--- config.mk ---
export PLATFORM = ihp-sg13g2
export DESIGN_NAME = agu_ctrl
export DESIGN_NICKNAME = d
export VERILOG_FILES = /design/src/rtl/agu_ctrl_pkg.sv /design/src/rtl/agu_ctrl_cnt.sv /design/src/rtl/agu_ctrl.sv
export SDC_FILE = /design/constraint.sdc
export NUM_CORES = 1
export LEC_CHECK = 0
export ABC_AREA = 1
export ABC_CLOCK_PERIOD_IN_PS = 3700
export BUFFER_PORTS_ARGS = -buffer_cell sg13g2_buf_2
export CAP_MARGIN = 20
export CELL_PAD_IN_SITES_DETAIL_PLACEMENT = 0
export CELL_PAD_IN_SITES_GLOBAL_PLACEMENT = 1
export CORE_MARGIN = 20
export CORE_UTILIZATION = 44
export DETAILED_ROUTE_END_ITERATION = 10
export PLACE_DENSITY = 0.9
export SLEW_MARGIN = 5
export SYNTH_ARGS = -nofsm -noshare
export SYNTH_HDL_FRONTEND = slang
export SYNTH_SLANG_ARGS = --single-unit
--- constraint.sdc ---
create_clock -name sys_clk -period 3.7 [get_ports sys_clk]
set_clock_uncertainty 0.1 [all_clocks]
set_input_delay 0.74 -clock sys_clk [delete_from_list [all_inputs] [get_ports sys_clk]]
set_output_delay 0.74 -clock sys_clk [all_outputs]
set_load 0.005 [all_outputs]
--- src/rtl/agu_ctrl_pkg.sv ---
// Shared types and constants for the AGU control sequencer.
// Holds the FSM state encoding, the output bundle and its state decode.
package agu_ctrl_pkg;

    localparam int LEN_W_DEF      = 16;
    localparam int ROW_W_DEF      = 8;

    localparam int MEM_HI         = 39;
    localparam int MEM_LO         = 24;
    localparam int BYTE_HI        = 23;
    localparam int BYTE_LO        = 8;
    localparam int RC_HI          = 7;
    localparam int RC_LO          = 0;

    localparam int CTRL_BYTE_MODE = 1;

    typedef enum logic [3:0] {
        IDLE      = 4'd0,
        CLR       = 4'd1,
        LD_BYTE   = 4'd2,
        LD_RC     = 4'd3,
        LD_MEM    = 4'd4,
        WAIT_BEAT = 4'd5,
        STEP_BYTE = 4'd6,
        STEP_MEM  = 4'd7,
        STEP_ROW  = 4'd8,
        FINISH    = 4'd9,
        ABORT     = 4'd10
    } state_t;

    typedef struct packed {
        logic cmd_ready;
        logic busy;
        logic beat_req;
        logic clear_agu;
        logic byte_ld;
        logic rc_ld;
        logic mem_ld;
        logic byte_en;
        logic mem_en;
        logic rc_en;
        logic fb_en;
        logic done;
        logic aborted;
    } ctrl_out_t;

    // Each state asserts at most one AGU strobe, which keeps the AGU priority chain unambiguous.
    function automatic ctrl_out_t decode_state(input state_t st);
        ctrl_out_t o;
        o = '0;
        case (st)
            IDLE:      o.cmd_ready = 1'b1;
            CLR:       o.clear_agu = 1'b1;
            LD_BYTE:   o.byte_ld   = 1'b1;
            LD_RC:     o.rc_ld     = 1'b1;
            LD_MEM:    o.mem_ld    = 1'b1;
            WAIT_BEAT: o.beat_req  = 1'b1;
            STEP_BYTE: o.byte_en   = 1'b1;
            STEP_MEM:  o.mem_en    = 1'b1;
            STEP_ROW:  o.rc_en     = 1'b1;
            FINISH: begin
                o.fb_en = 1'b1;
                o.done  = 1'b1;
            end
            ABORT: begin
                o.clear_agu = 1'b1;
                o.aborted   = 1'b1;
            end
            default:   o.cmd_ready = 1'b0;
        endcase
        o.busy = (st != IDLE);
        return o;
    endfunction

endpackage

--- src/rtl/agu_ctrl_cnt.sv ---
// Word and row counters for the AGU sequencer.
// Flags the last word and the end of a row to the FSM.
module agu_ctrl_cnt
    import agu_ctrl_pkg::*;
#(
    parameter int LEN_W = LEN_W_DEF,
    parameter int ROW_W = ROW_W_DEF
) (
    input  logic             sys_clk,
    input  logic             clear_ctrl,
    input  logic             load,
    input  logic [LEN_W-1:0] load_words,
    input  logic [ROW_W-1:0] row_words,
    input  logic             step,
    input  logic             row_clr,
    output logic             last_word,
    output logic             row_end
);

    logic [LEN_W-1:0] words_left_r;
    logic [ROW_W-1:0] row_cnt_r;

    // Word countdown and per-row word count
    always_ff @(posedge sys_clk) begin
        if (clear_ctrl) begin
            words_left_r <= '0;
            row_cnt_r    <= '0;
        end else if (load) begin
            words_left_r <= load_words;
            row_cnt_r    <= '0;
        end else if (step) begin
            words_left_r <= words_left_r - LEN_W'(1);
            row_cnt_r    <= row_cnt_r + ROW_W'(1);
        end else if (row_clr) begin
            row_cnt_r    <= '0;
        end
    end

    assign last_word = (words_left_r == '0);
    assign row_end   = (row_words != '0) && (row_cnt_r == row_words);

endmodule

--- src/rtl/agu_ctrl.sv ---
// Transfer sequencer driving the AGU clear, load-init and step strobes,
// paced by a per-word beat handshake with the datapath.
module agu_ctrl
    import agu_ctrl_pkg::*;
#(
    parameter int LEN_W = LEN_W_DEF,
    parameter int ROW_W = ROW_W_DEF
) (
    input  logic             sys_clk,
    input  logic             clear_ctrl,
    input  logic             cmd_valid,
    output logic             cmd_ready,
    input  logic [39:0]      cmd_addresses,
    input  logic [3:0]       cmd_control,
    input  logic [LEN_W-1:0] cmd_words,
    input  logic [ROW_W-1:0] cmd_row_words,
    input  logic             abort,
    output logic             beat_req,
    input  logic             beat_ack,
    output logic [39:0]      latch_tr_addresses,
    output logic [3:0]       latch_tr_control,
    output logic             clear_agu,
    output logic             byte_gen_ldinit,
    output logic             rc_gen_ldinit,
    output logic             mem_gen_ldinit,
    output logic             byte_gen_enable,
    output logic             mem_gen_enable,
    output logic             rc_gen_enable,
    output logic             fb_gen_enable,
    output logic             busy,
    output logic             done,
    output logic             aborted
);

    state_t           state_r, state_next_s;
    ctrl_out_t        out_r;
    logic [39:0]      addr_r;
    logic [3:0]       ctrl_r;
    logic [ROW_W-1:0] row_words_r;
    logic             accept_s, last_word_s, row_end_s;

    assign accept_s = (state_r == IDLE) && cmd_valid;

    // State register; outputs are registered from the decode of the next state
    always_ff @(posedge sys_clk) begin
        if (clear_ctrl) begin
            state_r <= IDLE;
            out_r   <= decode_state(IDLE);
        end else begin
            state_r <= state_next_s;
            out_r   <= decode_state(state_next_s);
        end
    end

    // Descriptor latch, held until the next accept
    always_ff @(posedge sys_clk) begin
        if (clear_ctrl) begin
            addr_r      <= '0;
            ctrl_r      <= '0;
            row_words_r <= '0;
        end else if (accept_s) begin
            addr_r      <= cmd_addresses;
            ctrl_r      <= cmd_control;
            row_words_r <= cmd_row_words;
        end
    end

    agu_ctrl_cnt #(
        .LEN_W (LEN_W),
        .ROW_W (ROW_W)
    ) u_cnt (
        .sys_clk    (sys_clk),
        .clear_ctrl (clear_ctrl),
        .load       (accept_s),
        .load_words (cmd_words),
        .row_words  (row_words_r),
        .step       (state_r == STEP_BYTE),
        .row_clr    (state_r == STEP_ROW),
        .last_word  (last_word_s),
        .row_end    (row_end_s)
    );

    // Next-state logic; abort wins over a same-cycle beat_ack
    always_comb begin
        state_next_s = state_r;
        case (state_r)
            IDLE: begin
                if (cmd_valid) begin
                    state_next_s = (cmd_words == '0) ? FINISH : CLR;
                end else begin
                    state_next_s = IDLE;
                end
            end
            CLR:       state_next_s = abort ? ABORT : LD_BYTE;
            LD_BYTE:   state_next_s = abort ? ABORT : LD_RC;
            LD_RC:     state_next_s = abort ? ABORT : LD_MEM;
            LD_MEM:    state_next_s = abort ? ABORT : WAIT_BEAT;
            WAIT_BEAT: begin
                if (abort) begin
                    state_next_s = ABORT;
                end else if (beat_ack) begin
                    state_next_s = STEP_BYTE;
                end else begin
                    state_next_s = WAIT_BEAT;
                end
            end
            STEP_BYTE: state_next_s = abort ? ABORT : STEP_MEM;
            STEP_MEM: begin
                if (abort) begin
                    state_next_s = ABORT;
                end else if (row_end_s) begin
                    state_next_s = STEP_ROW;
                end else if (last_word_s) begin
                    state_next_s = FINISH;
                end else begin
                    state_next_s = WAIT_BEAT;
                end
            end
            STEP_ROW: begin
                if (abort) begin
                    state_next_s = ABORT;
                end else if (last_word_s) begin
                    state_next_s = FINISH;
                end else begin
                    state_next_s = WAIT_BEAT;
                end
            end
            FINISH:    state_next_s = IDLE;
            ABORT:     state_next_s = IDLE;
            default:   state_next_s = IDLE;
        endcase
    end

    assign cmd_ready          = out_r.cmd_ready;
    assign busy               = out_r.busy;
    assign beat_req           = out_r.beat_req;
    assign clear_agu          = out_r.clear_agu;
    assign byte_gen_ldinit    = out_r.byte_ld;
    assign rc_gen_ldinit      = out_r.rc_ld;
    assign mem_gen_ldinit     = out_r.mem_ld;
    assign byte_gen_enable    = out_r.byte_en;
    assign mem_gen_enable     = out_r.mem_en;
    assign rc_gen_enable      = out_r.rc_en;
    assign fb_gen_enable      = out_r.fb_en;
    assign done               = out_r.done;
    assign aborted            = out_r.aborted;
    assign latch_tr_addresses = addr_r;
    assign latch_tr_control   = ctrl_r;

endmodule

==> impl_metrics.env, run 1 <==
export IMPL_hold_buffers=0
export IMPL_cts_tree="built"
export IMPL_drc=0
export IMPL_antenna_cells=0
export IMPL_wl_metal3_um=6830
export IMPL_cts_buffers=17
export IMPL_grt_pass1_vias=4069
export IMPL_syn_to_final_growth_pct=28.9
export IMPL_yosys_cell_types_count=22
export IMPL_path_clk_slew_ns=0.03
export IMPL_finalWeightedCongestion=0.580
export IMPL_fin_setup_tns_ns=0
export IMPL_viasPerCell=5.12
export IMPL_syn_avg_cell_area_um2=15.3
export IMPL_ys_top_cells_by_count="103 x inv_1, 92 x dfrbpq_1, 76 x o21ai_1"
export IMPL_synth_most_common_cell="inv_1"
export IMPL_root_buffer="buf_4"
export IMPL_grt_usage=0.0742
export IMPL_report_final_slew_viol_count=0
export IMPL_die_w_um=175
export IMPL_layout_drive_gt1_share=0.197
export IMPL_syn_area_mm2=0.00804
export IMPL_cp_arrival_ns=2.32
export IMPL_worst_pin_slew_ns=0.331
export IMPL_syn_inst=525
export IMPL_synth_seq_cells=92
export IMPL_violations="fanout limit"
export IMPL_routedWlPerCell_um=21.2
export IMPL_drt_initial_drc_count=161
export IMPL_drv_fanout=1
export IMPL_postCtsSetupBuffers=0
export IMPL_rsz0062_at_grt="no"
export IMPL_antenna_found_initial=0
export IMPL_ioPinCount=130
export IMPL_core_area_mm2=0.0178
export IMPL_fin_nets=848
export IMPL_metal4_length_um=444
export IMPL_wl_metal2_um=9190
export IMPL_maxCapViolations=0
export IMPL_portBuffers=129
export IMPL_hold_path_class="flop to flop"
export IMPL_hold_viol=0
export IMPL_max_vdd_ir_drop_mv=2.56
export IMPL_holdWs_ns=0.186
export IMPL_cts_htree_levels=4
export IMPL_ys_seq_area_frac=0.561
export IMPL_fin_crit_sh=0.595
export IMPL_yosysTopAreaCell="dfrbpq_1"
export IMPL_p_per_area_mw_per_mm2=309
export IMPL_setup_viol=0
export IMPL_status="finished, violations left"
export IMPL_synth_top_area_share=0.561
export IMPL_cp_max_fo=6
export IMPL_dr_pass1_iters=4
export IMPL_grt_pass1_wl_um=25900
export IMPL_vias=3981
export IMPL_die_h_um=175
export IMPL_dp_cells=756
export IMPL_crit_path_end_kind="flop"
export IMPL_clock_latency_ns=0.34
export IMPL_yosysWarnings=1
export IMPL_leakagePower_nw=512
export IMPL_period_minus_slack_ns=2.20
export IMPL_grt_start_max_net_pins=17
export IMPL_row_count=35
export IMPL_crit_type="flop to flop"
export IMPL_dieArea_mm2=0.0307
export IMPL_clock_sinks=92
export IMPL_overflow=0
export IMPL_initial_core_util=0.450
export IMPL_ant_nets=0
export IMPL_cp_start_kind="flop"
export IMPL_ys_flop_type="dfrbpq_1"
export IMPL_max_freq_ghz=0.454
export IMPL_fin_cells=777
export IMPL_hpwlAfterDp_um=13700
export IMPL_synth_area_leaders="dfrbpq_1 56%, o21ai_1 8.6%, a21oi_1 8.5%"
export IMPL_cts_path_max_buffers=2
export IMPL_worstPathRequired_ns=3.82
export IMPL_tap_cells=0
export IMPL_cts_resized=0
export IMPL_drt_wl_total_um=16500
export IMPL_slew_headroom=0.868
-- power breakdown --
group	internal [mW]	switching, mW	total, mW
clock network	0.329	0.243	0.572
logic	0.333	0.484	0.817
registers	1.72	0.0941	1.81
-- cells in the final DEF (no fill, tap or decap), types with 2 or more instances in the layout --
cell and instances:
o21ai_1 76, buf_2 129, a21oi_2 2, inv_1 107, buf_8 16, and2_1 3, nor3_2 3, nand3_1 12
buf_1 39, nand4_1 9, xnor2_1 6, a21oi_1 75, dfrbpq_1 92, tiehi 92, nor4_1 5, nand2b_1 7
nor2_1 36, nor2b_1 5, nand2_1 32, nor3_1 12, a22oi_1 8, a221oi_1 8
-- cell families (layout without fill, tap and decap cells) --
group                  count (synthesis)  in the layout  synth area share
flip-flops                            92             92             0.561
other                                  1             92          0.000903
AND/OR/NAND/NOR                      126            126             0.133
buffers and inverters                131            292            0.0950
AO/OA/AOI/OAI                        169            169             0.199
XOR/XNOR                               6              6            0.0108
-- stage by stage --
stage	util	setup WS [ns]	total power, mW	instance area, um^2
3_5_place_dp	0.557	1.52	2.65	9950
5_1_grt	0.581	1.23	3.39	10400
6_report	0.581	1.50	3.20	10400
3_3_place_gp	0.557	1.56	2.63	9950
4_1_cts	0.581	1.51	3.23	10400
2_1_floorplan	-	1.83	2.32	8700
-- worst max-delay path: stages, from the launching register on --
cell and delay (ns):
dfrbpq_1 0.21, nor2_2 0.09, nand3_1 0.15, nor3_2 0.15, nand3_1 0.21, nor3_2 0.17, nand3_1 0.22, nor3_2 0.16
nand3_1 0.21, a21oi_2 0.17, nand3_1 0.13, nor2b_1 0.08, nor2b_1 0.04
-- final timing paths --
kind | startpoint | end | slack, ns | cells past startpoint
max | u_cnt.words_left_r[0] | busy | 1.50 | 12
min | latch_tr_addresses[1] | latch_tr_addresses[1] | 0.19 | 2
max reg2reg | u_cnt.words_left_r[0] | busy | 1.50 | 12
min reg2reg | latch_tr_addresses[1] | latch_tr_addresses[1] | 0.19 | 2
-- layer usage --
| metal | global-route usage | up-vias | share of wire |
|---|---|---|---|
| Metal1 | - | 2203 | - |
| Metal2 | 0.197 | 1700 | 0.56 |
| Metal3 | 0.110 | 78 | 0.41 |
| Metal4 | 0 | 0 | 0.027 |
| Metal5 | 0 | - | 0 |
-- final cells by class --
type	instances	area [um^2]
fillers	1010	7480
flip-flops and latches	92	4510
multi-input cells	301	2760
repair buffers	168	1450
tie cells	92	668
inverters	103	561
clock buffers	17	392
clock inverters	4	21.8
-- state kept, by name, indices dropped and copies added (netlist names), 4 cells and up --
signal / flops
u_cnt.words_left_r: 16
latch_tr_addresses: 40
state_r: 4
row_words_r: 8
latch_tr_control: 4
u_cnt.row_cnt_r: 8
No activity file was read; power rests on OpenSTA's default activity.
==> inputs of run 2 (changes only) <==
- ABC_CLOCK_PERIOD_IN_PS: 3700 -> 2000
- CORE_UTILIZATION: 44 -> 37
- PLACE_DENSITY: 0.9 -> 0.81
- clock period: 3.7 -> 2 ns (I/O delays scaled with it)
==> run 2 against run 1 <==
  * The flow still finishes with violations (fanout limit)
  * Critical path depth is 1 higher
  * Non-clock buffer count up 21
  * Die area rose by 14%
  * Global-route usage shrank 0.76 points
  * Cell area is 5.0% higher
  * Utilization is 6.5 points lower
  * Critical endpoint unchanged
  * Largest cell class unchanged
  * Largest power group unchanged
==> impl_metrics.env, run 2 (synthesis results as in run 1) <==
export IMPL_cts_buffers=17
export IMPL_grt_start_max_net_pins=17
export IMPL_cpMostUsedCell="nand3_1"
export IMPL_grt_pass1_vias=4179
export IMPL_worstPathRequired_ns=2.09
export IMPL_path_clk_slew_ns=0.03
export IMPL_post_route_util=0.516
export IMPL_max_freq_ghz=0.521
export IMPL_max_vdd_ir_drop_mv=6.10
export IMPL_period_minus_slack_ns=1.92
export IMPL_leakagePower_nw=686
export IMPL_hp_start="latch_tr_addresses[20]"
export IMPL_dr_pass1_iters=4
export IMPL_clock_latency_ns=0.30
export IMPL_report_final_slew_viol_count=0
export IMPL_grt_usage=0.0665
export IMPL_worstHoldPathCells=2
export IMPL_rr_startpoint="u_cnt.words_left_r[1]"
export IMPL_clock_sinks=92
export IMPL_vias=4094
export IMPL_fin_nets=869
export IMPL_critical_path_top_delay_family="simple AND/OR/NAND/NOR gates"
export IMPL_r2r_end="busy"
export IMPL_cts_tree="built"
export IMPL_antenna_cells=0
export IMPL_row_count=38
export IMPL_worst_pin_slew_ns=0.290
export IMPL_die_h_um=187
export IMPL_ant_nets=0
export IMPL_die_w_um=187
export IMPL_setup_ws_ns=0.0823
export IMPL_dieArea_mm2=0.0351
export IMPL_grt_pass1_wl_um=27100
export IMPL_fin_setup_tns_ns=0
export IMPL_ff2ff_path_depth=13
export IMPL_rsz0062_at_grt="yes"
export IMPL_initial_core_util=0.381
export IMPL_slowest_delay_ns=0.19
export IMPL_final_common_cell="buf_2"
export IMPL_root_buffer="buf_8"
export IMPL_ioPinCount=130
export IMPL_rrSetupSlack_ns=0.08
export IMPL_crit_buf_inv=1
export IMPL_cp_startpoint="u_cnt.words_left_r[1]"
export IMPL_holdPathEnd="latch_tr_addresses[20]"
export IMPL_finalWeightedCongestion=0.559
export IMPL_cp_start_kind="flop"
export IMPL_setup_viol=0
export IMPL_portBuffers=129
export IMPL_hpwlAfterDp_um=14000
export IMPL_crit_type="flop to flop"
export IMPL_dp_slack_ns=0.105
export IMPL_slew_headroom=0.884
export IMPL_tap_cells=0
export IMPL_drt_wl_total_um=17300
export IMPL_cp_arrival_ns=2.00
export IMPL_viasPerCell=5.13
export IMPL_maxCapViolations=0
export IMPL_hold_viol=0
export IMPL_cp_max_fo=5
export IMPL_drc=0
export IMPL_syn_to_final_growth_pct=35.4
export IMPL_final_cell_mix="129 x buf_2, 107 x inv_1, 92 x tiehi"
export IMPL_routedWlPerCell_um=21.7
export IMPL_status="finished, violations left"
export IMPL_cts_path_max_buffers=2
export IMPL_drv_fanout=1
export IMPL_core_area_mm2=0.0211
export IMPL_fin_crit_sh=0.959
export IMPL_violations="fanout limit"
export IMPL_cts_htree_levels=4
export IMPL_hold_buffers=0
export IMPL_worst_path_max_delay_cell="dfrbpq_2"
export IMPL_p_per_area_mw_per_mm2=621
export IMPL_largest_reg_flops=40
export IMPL_overflow=0
export IMPL_hold_path_class="flop to flop"
export IMPL_antenna_found_initial=0
export IMPL_crit_path_end_kind="flop"
export IMPL_drt_initial_drc_count=148
export IMPL_path_cells="nor2_2 > nand3_1 > nor3_2 > nand3_1 > nor3_2 > nand3_1 > nor3_2 > nand3_1 > buf_4 > a21oi_2 > nand3_1 > nor2b_1 > nor2b_1"
export IMPL_layout_drive_gt1_share=0.195
## run 2: cell count changes in the layout (fill, tap and decap cells not counted)
cell | previous run | this run
dfrbpq_2 | 0 | 2
buf_16 | 0 | 16
buf_1 | 39 | 59
buf_8 | 16 | 1
dfrbpq_1 | 92 | 90
## run 2: routing by layer
metal	vias up	global-route usage	routed length (um)	part of all wire
Metal3	57	0.0988	7180	0.41
Metal2	1791	0.176	9820	0.57
Metal1	2246	-	-	-
Metal5	-	0	0	0
Metal4	0	0	313	0.018
## run 2: worst max-delay path by stage
| stage | to | slack [ns] | depth (start not counted) |
|---|---|---|---|
| 2_1_floorplan | busy | 0.13 | 12 |
| 3_3_place_gp | busy | 0.16 | 12 |
| 3_5_place_dp | busy | 0.11 | 12 |
| 4_1_cts | busy | 0.1 | 12 |
| 5_1_grt | busy | -0.07 | 13 |
| 6_report | busy | 0.08 | 13 |
## run 2: final cells by class
| cell class | instances | area, um^2 |
|---|---|---|
| flip-flops and latches | 92 | 4510 |
| clock buffers | 17 | 749 |
| multi-input cells | 301 | 2760 |
| tie cells | 92 | 668 |
| fillers | 1275 | 10200 |
| clock inverters | 4 | 21.8 |
| repair buffers | 189 | 1610 |
| inverters | 103 | 561 |
## run 2: timing repair
action	4_1_cts	5_1_grt
setup buffers	0	14
endpoints found under the setup margin	0	7
gates resized for setup	0	2
## run 2: worst register-to-register path, delay by kind of cell, from the launching register on
family,cells,stage delay [ns]
simple gates,11,1.30
flops,1,0.19
buf+inv,1,0.11
compound gates,1,0.11
## run 2: where the power goes
group / switching [mW] / internal, mW
Clock: 0.561 / 1.20
Combinational: 0.950 / 0.690
Sequential: 0.171 / 3.18
Total: 1.68 / 5.08
## run 2: per-stage QoR
step	power, mW	area, um^2	cells	hold slack (ns)
floorplan	4.28	8700	616	0.173
global placement	4.91	10000	763	0.174
detailed placement	4.95	10000	763	0.177
CTS	6.74	10800	784	0.172
global route	7.13	10900	798	0.167
finish	6.76	10900	798	0.184
==> inputs of run 3 (changes only) <==
- BUFFER_PORTS_ARGS: -buffer_cell sg13g2_buf_2 -> -buffer_cell sg13g2_buf_1
- HOLD_SLACK_MARGIN: unset -> 0.02
==> run 3 against run 2 <==
  * The flow still finishes with violations (fanout limit)
  * Largest cell class unchanged
  * Hold slack worse by 0.0027 ns
  * Count of clock-buffer cells in the layout is the same
  * Critical path type unchanged
  * Non-clock buffer count fell by 6
==> impl_metrics.env, run 3 (synthesis results as in run 1) <==
export IMPL_routedWlPerCell_um=21.0
export IMPL_fin_nets=863
export IMPL_hold_path_class="flop to flop"
export IMPL_core_area_mm2=0.0211
export IMPL_placed_cell_area_mm2=0.00976
export IMPL_antenna_found_initial=0
export IMPL_final_cell_mix="182 x buf_1, 107 x inv_1, 92 x tiehi"
export IMPL_p_int_mw=4.98
export IMPL_crit_buf_inv=1
export IMPL_path_cells="nor2_2 > nand3_1 > nor3_2 > nand3_1 > nor3_2 > nand3_1 > nor3_2 > nand3_1 > buf_4 > a21oi_2 > nand3_1 > nor3_2"
export IMPL_vias=4054
export IMPL_drc=0
export IMPL_rrSetupSlack_ns=0.01
export IMPL_root_buffer="buf_8"
export IMPL_clock_sinks=92
export IMPL_overflow=0
export IMPL_cp_start_kind="flop"
export IMPL_p_switching_mw=1.65
export IMPL_fin_area_mm2=0.0106
export IMPL_portBuffers=129
export IMPL_violations="fanout limit"
export IMPL_tap_cells=0
export IMPL_worstPathRequired_ns=2.06
export IMPL_hpwlAfterDp_um=13700
export IMPL_report_final_slew_viol_count=0
export IMPL_antenna_cells=0
export IMPL_fin_cells=792
export IMPL_cts_htree_levels=4
export IMPL_slowest_delay_ns=0.20
export IMPL_slew_headroom=0.871
export IMPL_finalWeightedCongestion=0.557
export IMPL_fillers=1256
export IMPL_initial_core_util=0.381
export IMPL_largest_reg_flops=40
export IMPL_clockPowerShare=0.264
export IMPL_cts_path_max_buffers=2
export IMPL_final_common_cell="buf_1"
export IMPL_ant_nets=0
export IMPL_syn_to_final_growth_pct=32.1
export IMPL_period_minus_slack_ns=1.99
export IMPL_max_vdd_ir_drop_mv=6.25
export IMPL_drv_fanout=1
export IMPL_hold_buffers=0
export IMPL_worst_pin_slew_ns=0.324
export IMPL_ff2ff_path_depth=12
export IMPL_dieArea_mm2=0.0351
export IMPL_cpMostUsedCell="nand3_1"
export IMPL_cts_buffers=17
export IMPL_holdWs_ns=0.182
export IMPL_crit_type="flop to flop"
export IMPL_cp_arrival_ns=2.04
export IMPL_die_h_um=187
export IMPL_worst_path_max_delay_cell="dfrbpq_2"
export IMPL_critical_path_top_delay_family="simple AND/OR/NAND/NOR gates"
export IMPL_row_count=38
export IMPL_grt_usage=0.0643
export IMPL_status="finished, violations left"
export IMPL_viasPerCell=5.12
export IMPL_path_clk_slew_ns=0.03
export IMPL_cts_tree="built"
export IMPL_crit_path_end_kind="flop"
export IMPL_grt_pass1_vias=4123
export IMPL_die_w_um=187
export IMPL_drt_initial_drc_count=240
export IMPL_ioPinCount=130
export IMPL_hp_start="latch_tr_addresses[25]"
export IMPL_worstHoldPathCells=2
export IMPL_p_total_mw=6.63
export IMPL_max_freq_ghz=0.503
export IMPL_hold_viol=0
export IMPL_rr_startpoint="u_cnt.words_left_r[1]"
export IMPL_dp_cells=762
export IMPL_comb_power_share=0.231
export IMPL_p_seq_frac=0.505
export IMPL_holdPathEnd="latch_tr_addresses[25]"
export IMPL_leakagePower_nw=700
export IMPL_dr_pass1_iters=4
export IMPL_fin_crit_sh=0.993
export IMPL_setup_viol=0
export IMPL_drt_wl_total_um=16600
export IMPL_post_route_util=0.503
export IMPL_grt_pass1_wl_um=26100
export IMPL_grt_start_max_net_pins=17
export IMPL_cp_max_fo=5
export IMPL_layout_drive_gt1_share=0.0379
export IMPL_maxCapViolations=0
export IMPL_rsz0062_at_grt="yes"
export IMPL_r2r_end="byte_gen_ldinit"
export IMPL_switching_share=0.248
export IMPL_p_per_area_mw_per_mm2=624
export IMPL_clock_latency_ns=0.30
-- run 3: cell types whose count changed in the layout (fill, tap and decap cells not counted) --
| cell | change |
|---|---|
| buf_2 | -129 |
| buf_1 | +123 |
| a21oi_1 | -1 |
| a21oi_2 | +1 |
| nand2_1 | -1 |
| nand2_2 | +1 |
| nor3_1 | -1 |
| nor3_2 | +1 |
-- run 3: worst min-delay path, delay by kind of cell, from the launching register on --
kind	cells	cell delay (ns)
DFF	1	0.17
AOI/OAI and AO/OA	1	0.04
buffers and inverters	1	0.03
-- run 3: cell type report --
| cell class | count | area [um^2] | area share |
|---|---|---|---|
| Multi-Input combinational cell | 301 | 2780 | 0.261 |
| Tie cell | 92 | 668 | 0.0629 |
| Timing Repair Buffer | 183 | 1340 | 0.126 |
| Sequential cell | 92 | 4510 | 0.425 |
| Inverter | 103 | 561 | 0.0528 |
| Clock buffer | 17 | 749 | 0.0706 |
| Clock inverter | 4 | 21.8 | 0.00205 |
-- run 3: through the flow --
step	worst slack (ns)	TNS [ns]
floorplan	0.129	0
global placement	0.187	0
detailed placement	0.115	0
CTS	0.0933	0
global route	-0.112	-0.561
finish	0.0136	0
-- run 3: how the worst max path moves through the flow --
| stage | from | cells past startpoint | end | slack [ns] |
|---|---|---|---|---|
| global route | u_cnt.words_left_r[1] | 12 | byte_gen_ldinit | -0.11 |
| CTS | u_cnt.words_left_r[0] | 11 | byte_gen_ldinit | 0.09 |
| detailed placement | u_cnt.words_left_r[0] | 11 | byte_gen_ldinit | 0.11 |
| finish | u_cnt.words_left_r[1] | 12 | byte_gen_ldinit | 0.01 |
| floorplan | u_cnt.words_left_r[0] | 12 | busy | 0.13 |
| global placement | u_cnt.words_left_r[0] | 12 | busy | 0.19 |
-- run 3: layer usage --
layer	GRT usage	vias to the layer above	wire length [um]
Metal5	0	-	0
Metal4	0	0	284
Metal3	0.0968	56	6980
Metal2	0.169	1761	9330
Metal1	-	2237	-
-- run 3: repair_timing --
action | 4_1_cts | 5_1_grt
resized for setup | 0 | 5
endpoints found under the hold margin | 0 | 0
endpoints found under the setup margin | 0 | 7
setup buffers | 0 | 9
-- run 3: power groups by stage --
| stage | Combinational [mW] | Clock (mW) | Sequential [mW] |
|---|---|---|---|
| after floorplan | 0.935 | 0 | 3.35 |
| after detailed placement | 1.48 | 0 | 3.38 |
| final | 1.53 | 1.75 | 3.35 |
| after CTS | 1.48 | 1.80 | 3.35 |
| after global routing | 1.75 | 1.87 | 3.38 |
| after global placement | 1.45 | 0 | 3.36 |
